[config.mk]
export PLATFORM = ihp-sg13g2
export DESIGN_NAME = update_sched_flat
export DESIGN_NICKNAME = d
export VERILOG_FILES = /design/src/rtl/update_sched_pkg.sv /design/src/rtl/update_sched_if.sv /design/src/rtl/update_sched_fifo.sv /design/src/rtl/update_sched.sv /design/src/flat_wrapper.sv
export SDC_FILE = /design/constraint.sdc
export NUM_CORES = 1
export LEC_CHECK = 0
export BUFFER_PORTS_ARGS = -buffer_cell sg13g2_buf_2
export CAP_MARGIN = 20
export CORE_MARGIN = 25
export CORE_UTILIZATION = 35
export CTS_CLUSTER_DIAMETER = 80
export DETAILED_ROUTE_END_ITERATION = 10
export GPL_TIMING_DRIVEN = 0
export PLACE_DENSITY_LB_ADDON = 0.25
export SETUP_SLACK_MARGIN = 0.15
export SLEW_MARGIN = 10
export SYNTH_ARGS = -nofsm -noshare
export SYNTH_HDL_FRONTEND = slang
export SYNTH_SLANG_ARGS = --single-unit
[constraint.sdc]
create_clock -name clk -period 2.85 [get_ports clk]
set_clock_uncertainty 0.05 [all_clocks]
set_input_delay 0.1425 -clock clk [delete_from_list [all_inputs] [get_ports clk]]
set_output_delay 0.1425 -clock clk [all_outputs]
set_load 0.01 [all_outputs]
[src/rtl/update_sched_pkg.sv]
// hft_pkg: shared widths, defaults, state encoding and update record for the update scheduler
package hft_pkg;
   localparam int PRED_WIDTH = 7;
   localparam int WEIGHT_WIDTH = 15;
   localparam int NODE_W = PRED_WIDTH + 1;
   localparam int EDGE_W = WEIGHT_WIDTH + 1;
   localparam int DEF_FIFO_DEPTH = 8;
   localparam int DEF_TIMEOUT = 4096;
   typedef logic [1:0] sched_state_t;
   localparam sched_state_t IDLE = 2'd0;
   localparam sched_state_t START = 2'd1;
   localparam sched_state_t RUN = 2'd2;
   localparam sched_state_t ERR = 2'd3;
   typedef struct packed {
      logic [NODE_W-1:0] src;
      logic [NODE_W-1:0] dst;
      logic [EDGE_W-1:0] e;
   } upd_t;
   function automatic logic [15:0] sat_inc(input logic [15:0] v);
      return (v == 16'hFFFF) ? v : v + 16'd1;
   endfunction
endpackage

[src/rtl/update_sched_if.sv]
// update_sched_if: host edge-update handshake bundle
interface update_sched_if;
   import hft_pkg::*;
   logic upd_valid;
   logic upd_ready;
   logic [NODE_W-1:0] upd_src;
   logic [NODE_W-1:0] upd_dst;
   logic [EDGE_W-1:0] upd_e;
   modport master(output upd_valid, upd_src, upd_dst, upd_e, input upd_ready);
   modport slave(input upd_valid, upd_src, upd_dst, upd_e, output upd_ready);
endinterface

[src/rtl/update_sched_fifo.sv]
// upd_fifo: synchronous power-of-two FIFO of edge updates with a show-ahead head
module upd_fifo import hft_pkg::*; #(
   parameter int DEPTH = DEF_FIFO_DEPTH
) (
   input  logic clk,
   input  logic reset,
   input  logic push,
   input  logic pop,
   input  upd_t din,
   output upd_t head,
   output logic full,
   output logic empty
);
   localparam int AW = $clog2(DEPTH);
   upd_t mem_q [DEPTH];
   logic [AW-1:0] wr_q, wr_d, rd_q, rd_d;
   logic [AW:0] cnt_q, cnt_d;
   logic do_push, do_pop;
   always_comb begin
      do_push = push && !full;
      do_pop = pop && !empty;
      wr_d = wr_q + AW'(do_push);
      rd_d = rd_q + AW'(do_pop);
      cnt_d = cnt_q + (AW+1)'(do_push) - (AW+1)'(do_pop);
   end
   always_ff @(posedge clk or posedge reset) begin
      if (reset) begin
         wr_q <= '0;
         rd_q <= '0;
         cnt_q <= '0;
      end else begin
         wr_q <= wr_d;
         rd_q <= rd_d;
         cnt_q <= cnt_d;
      end
   end
   always_ff @(posedge clk) if (do_push) mem_q[wr_q] <= din;
   assign head = mem_q[rd_q];
   assign full = cnt_q[AW];
   assign empty = cnt_q == '0;
endmodule

[src/rtl/update_sched.sv]
// update_sched: queues host edge updates and issues them one at a time to the container with a hang timeout
module update_sched import hft_pkg::*; #(
   parameter int FIFO_DEPTH = DEF_FIFO_DEPTH,
   parameter int TIMEOUT = DEF_TIMEOUT
) (
   input  logic clk,
   input  logic reset,
   update_sched_if.slave upd,
   output logic container_reset,
   output logic [NODE_W-1:0] u_src,
   output logic [NODE_W-1:0] u_dst,
   output logic [EDGE_W-1:0] u_e,
   input  logic container_done,
   output logic busy,
   output logic err,
   input  logic err_clr,
   output logic [15:0] run_count,
   output logic [15:0] rej_count
);
   localparam int TW = $clog2(TIMEOUT);
   sched_state_t state_q, state_d;
   upd_t cur_q, cur_d, head, upd_in;
   logic [TW-1:0] timer_q, timer_d;
   logic [15:0] run_q, run_d, rej_q, rej_d;
   logic cr_q, cr_d, err_q, err_d;
   logic full, empty, accept, push, pop, timeout;
   upd_fifo #(.DEPTH(FIFO_DEPTH)) u_fifo (
      .clk(clk), .reset(reset), .push(push), .pop(pop), .din(upd_in),
      .head(head), .full(full), .empty(empty)
   );
   assign upd.upd_ready = !full;
   assign upd_in = upd_t'{upd.upd_src, upd.upd_dst, upd.upd_e};
   assign accept = upd.upd_valid && !full;
   assign push = accept && (upd.upd_src != upd.upd_dst);
   assign pop = (state_q == IDLE) && !empty;
   assign timeout = (state_q == RUN) && !container_done && (timer_q == TW'(TIMEOUT - 1));
   always_comb begin
      state_d = state_q;
      cur_d = cur_q;
      timer_d = timer_q;
      run_d = run_q;
      rej_d = (accept && !push) ? sat_inc(rej_q) : rej_q;
      case (state_q)
         IDLE: if (!empty) begin
            cur_d = head;
            state_d = START;
         end
         START: begin
            timer_d = '0;
            state_d = RUN;
         end
         RUN: if (container_done) begin
            run_d = sat_inc(run_q);
            state_d = IDLE;
         end else if (timeout) state_d = ERR;
         else timer_d = timer_q + 1'b1;
         default: if (err_clr) state_d = IDLE;
      endcase
      // one pulse per issue, plus one abort pulse on the way into ERR
      cr_d = (state_d == START) || timeout;
      err_d = timeout ? 1'b1 : (err_clr ? 1'b0 : err_q);
   end
   always_ff @(posedge clk or posedge reset) begin
      if (reset) begin
         state_q <= IDLE;
         cur_q <= '0;
         timer_q <= '0;
         run_q <= '0;
         rej_q <= '0;
         cr_q <= 1'b0;
         err_q <= 1'b0;
      end else begin
         state_q <= state_d;
         cur_q <= cur_d;
         timer_q <= timer_d;
         run_q <= run_d;
         rej_q <= rej_d;
         cr_q <= cr_d;
         err_q <= err_d;
      end
   end
   assign container_reset = cr_q;
   assign u_src = cur_q.src;
   assign u_dst = cur_q.dst;
   assign u_e = cur_q.e;
   assign busy = (state_q != IDLE) || !empty;
   assign err = err_q;
   assign run_count = run_q;
   assign rej_count = rej_q;
endmodule

[src/flat_wrapper.sv]
// flat-port wrapper written by rule: the top's interface ports become plain ports
module update_sched_flat import hft_pkg::*;
#(
   parameter int FIFO_DEPTH = DEF_FIFO_DEPTH,
   parameter int TIMEOUT = DEF_TIMEOUT
)
  (clk, reset, container_reset, u_src, u_dst, u_e, container_done, busy, err, err_clr, run_count, rej_count, upd_upd_valid, upd_upd_src, upd_upd_dst, upd_upd_e, upd_upd_ready);
  update_sched_if upd_i ();
  input  logic clk;
  input  logic reset;
  output logic container_reset;
  output logic [NODE_W-1:0] u_src;
  output logic [NODE_W-1:0] u_dst;
  output logic [EDGE_W-1:0] u_e;
  input  logic container_done;
  output logic busy;
  output logic err;
  input  logic err_clr;
  output logic [15:0] run_count;
  output logic [15:0] rej_count;
  input wire logic [$bits(upd_i.upd_valid)-1:0] upd_upd_valid;
  input wire logic [$bits(upd_i.upd_src)-1:0] upd_upd_src;
  input wire logic [$bits(upd_i.upd_dst)-1:0] upd_upd_dst;
  input wire logic [$bits(upd_i.upd_e)-1:0] upd_upd_e;
  output wire logic [$bits(upd_i.upd_ready)-1:0] upd_upd_ready;
  assign upd_i.upd_valid = upd_upd_valid;
  assign upd_i.upd_src = upd_upd_src;
  assign upd_i.upd_dst = upd_upd_dst;
  assign upd_i.upd_e = upd_upd_e;
  assign upd_upd_ready = upd_i.upd_ready;
  update_sched #(.FIFO_DEPTH(FIFO_DEPTH), .TIMEOUT(TIMEOUT)) u_core (.clk(clk), .reset(reset), .upd(upd_i), .container_reset(container_reset), .u_src(u_src), .u_dst(u_dst), .u_e(u_e), .container_done(container_done), .busy(busy), .err(err), .err_clr(err_clr), .run_count(run_count), .rej_count(rej_count));
endmodule
==> After elaboration in Yosys (flattened, before gate mapping) <==
Memories as Yosys holds them, arrays and structs flattened. A register that Yosys moved wholly into a read port is not among the register bits.
Index checks and enable logic that the tools add are counted.
{ "classes": {"addsub": 7, "n_eq_ne": 9, "mux": 12, "bitwise_logic": 3, "reduce_logical": 23} }
{ "op_table": {"columns": ["op", "count"], "rows": [
  ["adder 16 x 1 -> 16 bit (second input constant)", 2],
  ["== test 16 bit (second input constant)", 2],
  ["two-way mux 12 bit", 2],
  ["one-hot mux 12 bit (2 select lines)", 1],
  ["adder 12 x 1 -> 12 bit (second input constant)", 1],
  ["== test 12 bit (second input constant)", 1],
  ["logical AND 1 bit", 8],
  ["two-way mux 2 bit", 4],
  ["!= test 8 bit", 1],
  ["adder 3 x 1 -> 3 bit", 2],
  ["one-hot mux 2 bit (3 select lines)", 1],
  ["AND reduction 3 bit", 2],
  ["nonzero test 2 bit", 3],
  ["adder 4 x 1 -> 4 bit", 1],
  ["== test 2 x 1 -> 1 bit (second input constant)", 2],
  ["logical NOT 1 bit", 4],
  ["logical NOT 4 bit", 1],
  ["two-way mux 1 bit", 4],
  ["!= test 2 bit (second input constant)", 2],
  ["AND reduction 2 bit", 2],
  ["subtractor 4 x 1 -> 4 bit", 1],
  ["NOT 1 bit", 3],
  ["== test 2 bit (second input constant)", 1],
  ["logical NOT 2 bit", 1],
  ["logical OR 1 bit", 2]
]} }
{ "word_totals": {"regBits": 58, "ramBits": 256, "output_inout_bits": 68, "wordCells": 64, "memories": 1} }
{ "mem_list": {"columns": ["name", "words", "word_bits", "read_ports", "rd_clocked_by_memory_dff", "wr", "line_no", "source"], "rows": [
  ["u_core.u_fifo.mem_q", 8, 32, 1, 1, 1, "update_sched_fifo.sv:15", "upd_t mem_q [DEPTH];"]
]} }

==> Longest topological paths before layout <==
{ "logic_depth": {"word_depth": 8, "mapped_depth": 9, "mapped_depth_nobuf": 5} }

==> Modules after synthesis <==
From an unflattened synthesis, not the netlist that was laid out.
{ "unflattened": {"hier_cells": 1057, "area_unflattened_um2": 28769.1} }
{ "by_module_without_submodules": {"columns": ["module", "instances", "cells_each", "area_each_um2", "seq_area_each_um2"], "rows": [
  ["upd_fifo", 1, 752, 22208.2, 13031.0],
  ["update_sched", 1, 305, 6560.8, 3919.1]
]} }

==> Worst setup path after synthesis <==
Ideal clock, no wire load.
{ "synth_timing": {"path_kind": "input -> register", "startpoint": "input upd_upd_src[3]", "endpoint": "memory u_core.u_fifo.mem_q[0][27] in the netlist's numbering", "setup_time_ps": 123, "arrival_ps": 1176, "setup_slack_ps": 1501, "stages": 9, "n_path_buf": 4, "cell_sequence": "buf_8 > xor2_1 > nor4_2 > a21oi_2 > buf_4 > nand3b_1 > buf_8 > buf_8 > mux2_2"} }
{ "synth_between": {"elab_chain_len": 5} }
{ "synth_rtl": {"columns": ["element", "line_no", "source"], "rows": [
  ["start, declared", "flat_wrapper.sv:22", "input wire logic [$bits(upd_i.upd_src)-1:0] upd_upd_src;"],
  ["!= test 8 bit", "update_sched.sv:34", "assign push = accept && (upd.upd_src != upd.upd_dst);"],
  ["logical AND 1 bit", "update_sched.sv:34", null],
  ["logical AND 1 bit", "update_sched_fifo.sv:20", "do_push = push && !full;"],
  ["two-way mux 1 bit", "update_sched_fifo.sv:37", "always_ff @(posedge clk) if (do_push) mem_q[wr_q] <= din;"],
  ["two-way mux 1 bit (not written as such)", "update_sched_fifo.sv:37", null],
  ["end, declared", "update_sched_fifo.sv:15", null]
]} }
Parallel ways exist; a longest one is shown, timed or not.

==> Final worst setup path <==
{ "layout_timing": {"startpoint": "input upd_upd_dst[6]", "endpoint": "memory u_core.u_fifo.mem_q[0][27] in the netlist's numbering"} }
{ "layout_between": {"elab_chain_len": 5} }
{ "layout_rtl": {"columns": ["element", "line_no", "source"], "rows": [
  ["start, declared", "flat_wrapper.sv:23", "input wire logic [$bits(upd_i.upd_dst)-1:0] upd_upd_dst;"],
  ["!= test 8 bit", "update_sched.sv:34", null],
  ["logical AND 1 bit", "update_sched.sv:34", null],
  ["logical AND 1 bit", "update_sched_fifo.sv:20", null],
  ["two-way mux 1 bit", "update_sched_fifo.sv:37", null],
  ["two-way mux 1 bit (not written as such)", "update_sched_fifo.sv:37", null]
]} }
Every way passes these cells.

==> summary.log <==
qor: synth.netlist_area 29,000 sq um
qor: setup_path.slowest_delay 0.39 ns
qor: place.hpwl 41.7 mm
qor: setup_path.r2r.worst_path.cells 9
qor: global_routing.first_global_vias 10,800
qor: place.io_buffer_count 72
qor: run_status.status complete, no violations
qor: setup_path.critPathArrivalTime 2.63 ns
qor: floorplanning.row_count 75
qor: place.placement.cell_area 32,200 sq um
qor: timing.layout_worst_path_cycle_share 0.888
qor: detailed_routing.drt-metal2-wl 28.2 mm
qor: timing.post-route-min-period 2.53 ns
qor: detailed_routing.postRouteWirelength 55.7 mm
qor: synth.yosys.area.top_type sg13g2_dfrbpq_1
qor: global_routing.grt_remaining_overflow 0
qor: detailed_routing.drt_iter0_drc 319
qor: clock_network.clk_transition_reported_paths 0.03 ns
qor: power_and_ir_drop.vdd_drop_max 7.92 mV
qor: timing.slew_violations 0
qor: detailed_routing.route.detailed.wl_per_inst 34.4 um
qor: synth.synth_most_common_cell sg13g2_dfrbpq_1
qor: clock_network.clock_latency 0.27 ns
qor: setup_path.critical_path_peak_fanout 8
qor: layout.syn2layout_area_growth 20.4%
qor: timing.finalSetupViolations 0
qor: detailed_routing.detailroute.via_count 9,598
qor: global_routing.first_pass_grt_wire_length 82.4 mm
qor: detailed_routing.drtPass1Iterations 4
qor: clock_network.clkSinkCount 346
qor: place.dp_slack 0.376 ns
qor: synth.ys_top_cells_by_area sg13g2_dfrbpq_1 58%, sg13g2_mux2_1 16%, sg13g2_mux4_1 8.4%, sg13g2_a21oi_1 2.4%, sg13g2_buf_8 2.2%
qor: synth.syn_inst 1,134
qor: setup_path.setup.worst_path.end u_core.u_fifo.mem_q[0][27]$_DFFE_PP_
qor: layout.final_design_area_no_fill 35,000 sq um
qor: timing.timing.fmax 0.395 GHz
qor: global_routing.globalRouteTotalUtil 0.0636
qor: timing.transition_time_at_the_pin_with_the_least_slew_margin 0.551 ns
qor: synth.seq_area_frac_synth 0.584
qor: clock_network.cts_tree done
qor: detailed_routing.routed-wl-metal4 500 um
qor: setup_path.critPathCaptureType flop
qor: detailed_routing.drc 0
qor: timing.timing.setup.tns 0 ns
qor: clock_network.cts_htree_levels 3
qor: place.finalWeightedCongestion 0.494
qor: hold_path.holdCritPathClass in2reg
qor: clock_network.cts.root.buffer_cell sg13g2_buf_16
qor: detailed_routing.drtAntennaViolNets 0
qor: synth.synth_top_area_share 0.584
qor: timing.relSlewSlack 0.780
qor: setup_path.critical_path.n_buffers_inverters 8
qor: clock_network.cts_buffers 53
qor: clock_network.longest_clk_path_bufs 3
qor: power_and_ir_drop.power_density_relative_to_cell_area 571 nW/um^2
qor: flow_run.max_capacitance_violation_count 0
qor: floorplanning.taps 0
qor: synth.synth.distinct_cells 36
qor: layout.antennaDiodeCount 0
qor: setup_path.timing.critical_path.from upd_upd_dst[6]
qor: floorplanning.die_w 338 um
qor: layout.multi_input_area 10,500 sq um
qor: floorplanning.io_pins 105
qor: floorplanning.floorplan.core_area 81,500 sq um
qor: setup_path.crit_slowest_cell sg13g2_dlygate4sd3_1
qor: layout.area.sequential 17,000 sq um
qor: global_routing.grt_antenna_before_repair 0
qor: synth.yosys-top-cells-count 346 x sg13g2_dfrbpq_1, 254 x sg13g2_mux2_1, 77 x sg13g2_a21oi_1
qor: synth.post_synth.cell_area_avg 25.6 sq um
qor: setup_path.required_time_at_the_worst_slack_endpoint 2.95 ns
qor: timing.timing.final.hold_violations 0
qor: setup_path.r2r_start u_core.u_fifo.rd_q[2]$_DFF_PP0_
qor: power_and_ir_drop.leakage 3.17 uW
qor: layout.layout.nets 1,652
qor: detailed_routing.detailroute.wirelength.metal3 27.0 mm
qor: setup_path.worstSetupPathDepth 13
qor: synth.synth_flop_cell sg13g2_dfrbpq_1
qor: setup_path.path_delay_family buffers and inverters
qor: timing.setup_ws 0.319 ns
qor: floorplanning.start_util 0.356
qor: layout.proportion_of_layout_cells_with_a_drive_suffix_above_1 0.135
qor: floorplanning.die_h 338 um
qor: setup_path.setup.worst_path.start_class primary input
qor: timing.grt_setup_unrepaired no
qor: timing.fanout_violations 0
qor: setup_path.critPathKind in2reg
qor: setup_path.r2r_end u_core.u_src[7]$_DFFE_PP0P_
qor: global_routing.grt_start_max_net_pins 9
qor: layout.nFillCells 4,645
qor: synth.synth_seq_cells 346
qor: hold_path.whs_path_depth 2
qor: setup_path.ff2ff_setup_slack 0.64 ns
qor: detailed_routing.vias_per_cell 5.93
qor: setup_path.crit_chain dlygate4sd3_1 -> buf_8 -> buf_1 -> xor2_1 -> nor4_2 -> a21oi_2 -> buf_4 -> buf_1 -> nand3b_1 -> buf_8 -> buf_8 -> buf_1 -> mux2_2
qor: floorplanning.die-area 114,000 sq um
qor: synth.ys_warn_count 1
-- layer usage --
layer   vias up  part of all wire  track usage
Metal5        -                 0            0
Metal4        0            0.0090            0
Metal3       58              0.49        0.112
Metal2     4432              0.51        0.145
Metal1     5108                 -            -
-- flip-flops by register name (all words and copies together) (netlist names) --
| register | flops |
|---|---|
| u_core.container_reset | 1 |
| u_core.rej_count | 16 |
| u_core.u_src | 8 |
| u_core.err | 1 |
| u_core.run_count | 16 |
| u_core.u_fifo.rd_q | 3 |
| u_core.u_fifo.cnt_q | 4 |
| u_core.state_q | 2 |
| u_core.timer_q | 12 |
| u_core.u_fifo.mem_q | 256 |
| u_core.u_e | 16 |
| u_core.u_fifo.wr_q | 3 |
| u_core.u_dst | 8 |
-- worst reg2reg max path, stage delays in order (launching register included) --
cell	delay [ns]
sg13g2_dfrbpq_1	0.16
sg13g2_buf_1	0.07
sg13g2_buf_2	0.12
sg13g2_buf_1	0.30
sg13g2_buf_2	0.22
sg13g2_buf_1	0.46
sg13g2_mux4_1	0.35
sg13g2_nor2b_1	0.08
sg13g2_a21oi_1	0.17
sg13g2_a21oi_1	0.10
-- layout make-up --
| cell class | instances | share of cell area |
|---|---|---|
| repair buffers | 171 | 0.0415 |
| plain buffers | 111 | 0.0408 |
| inverters | 19 | 0.00301 |
| multi-input cells | 657 | 0.302 |
| flip-flops and latches | 346 | 0.485 |
| clock buffers | 59 | 0.0753 |
| tie cells | 256 | 0.0531 |
-- placed cells by master, fill, tap and decap left out, types with 6 or more instances in the layout --
cell type / n
sg13g2_xnor2_1: 20
sg13g2_tiehi: 256
sg13g2_nand4_1: 12
sg13g2_nor4_2: 9
sg13g2_nand2b_1: 8
sg13g2_buf_2: 90
sg13g2_buf_1: 136
sg13g2_nor3_1: 10
sg13g2_dlygate4sd3_1: 8
sg13g2_inv_1: 18
sg13g2_nor2_1: 54
sg13g2_nor4_1: 7
sg13g2_nand3_1: 11
sg13g2_nor2b_1: 35
sg13g2_dfrbpq_1: 346
sg13g2_a21oi_1: 77
sg13g2_mux4_1: 64
sg13g2_and2_1: 6
sg13g2_nand2_1: 24
sg13g2_o21ai_1: 9
sg13g2_xor2_1: 21
sg13g2_mux2_1: 254
sg13g2_buf_8: 29
sg13g2_buf_16: 57
sg13g2_buf_4: 21
sg13g2_mux2_2: 8
-- through the flow --
stage | hold slack (ns) | utilization | std cells | power, uW
4_1_cts | 0.000777 | 0.429 | 1617 | 20100
2_1_floorplan | 0.161 | - | 1389 | 14000
6_report | 0.0348 | 0.429 | 1619 | 20000
5_1_grt | 0.00904 | 0.429 | 1619 | 20900
3_5_place_dp | 0.231 | 0.395 | 1550 | 15600
3_3_place_gp | 0.228 | 0.387 | 1461 | 15400
-- power by group --
group          internal [uW]  switching, uW
registers               9570            718
clock network           2960           1460
logic                   3070           2190
total                  15600           4360
-- cell families after synthesis --
| kind of cell | Yosys count | share of synthesized area |
|---|---|---|
| other | 1 | 0.000250 |
| buffers and inverters | 130 | 0.0527 |
| AOI/OAI and AO/OA | 95 | 0.0306 |
| xor gates and xnor gates | 41 | 0.0205 |
| and+or+nand+nor | 195 | 0.0639 |
| DFF | 346 | 0.584 |
| muxes | 326 | 0.248 |
-- worst min-delay path by stage --
stage                                      endpoint                             start  slack (ns)
3_5_place_dp        u_core.rej_count[3]$_DFFE_PP0P_   u_core.rej_count[3]$_DFFE_PP0P_        0.23
2_1_floorplan           u_core.state_q[1]$_DFF_PP0_                           err_clr        0.16
6_report       u_core.u_fifo.mem_q[7][23]$_DFFE_PP_                    upd_upd_dst[7]        0.03
5_1_grt        u_core.u_fifo.mem_q[7][23]$_DFFE_PP_                    upd_upd_dst[7]       0.009
3_3_place_gp       u_core.rej_count[11]$_DFFE_PP0P_  u_core.rej_count[11]$_DFFE_PP0P_        0.23
4_1_cts        u_core.u_fifo.mem_q[7][23]$_DFFE_PP_                    upd_upd_dst[7]      0.0008
-- repair_timing --
| action | 4_1_cts | 5_1_grt |
|---|---|---|
| hold buffers | 8 | 0 |
| setup buffers | 0 | 2 |
| gates resized for setup | 0 | 2 |
| endpoints found under the hold margin | 9 | 0 |
| endpoints found under the setup margin | 0 | 17 |
Note: power is estimated with default switching activity, not from simulation.
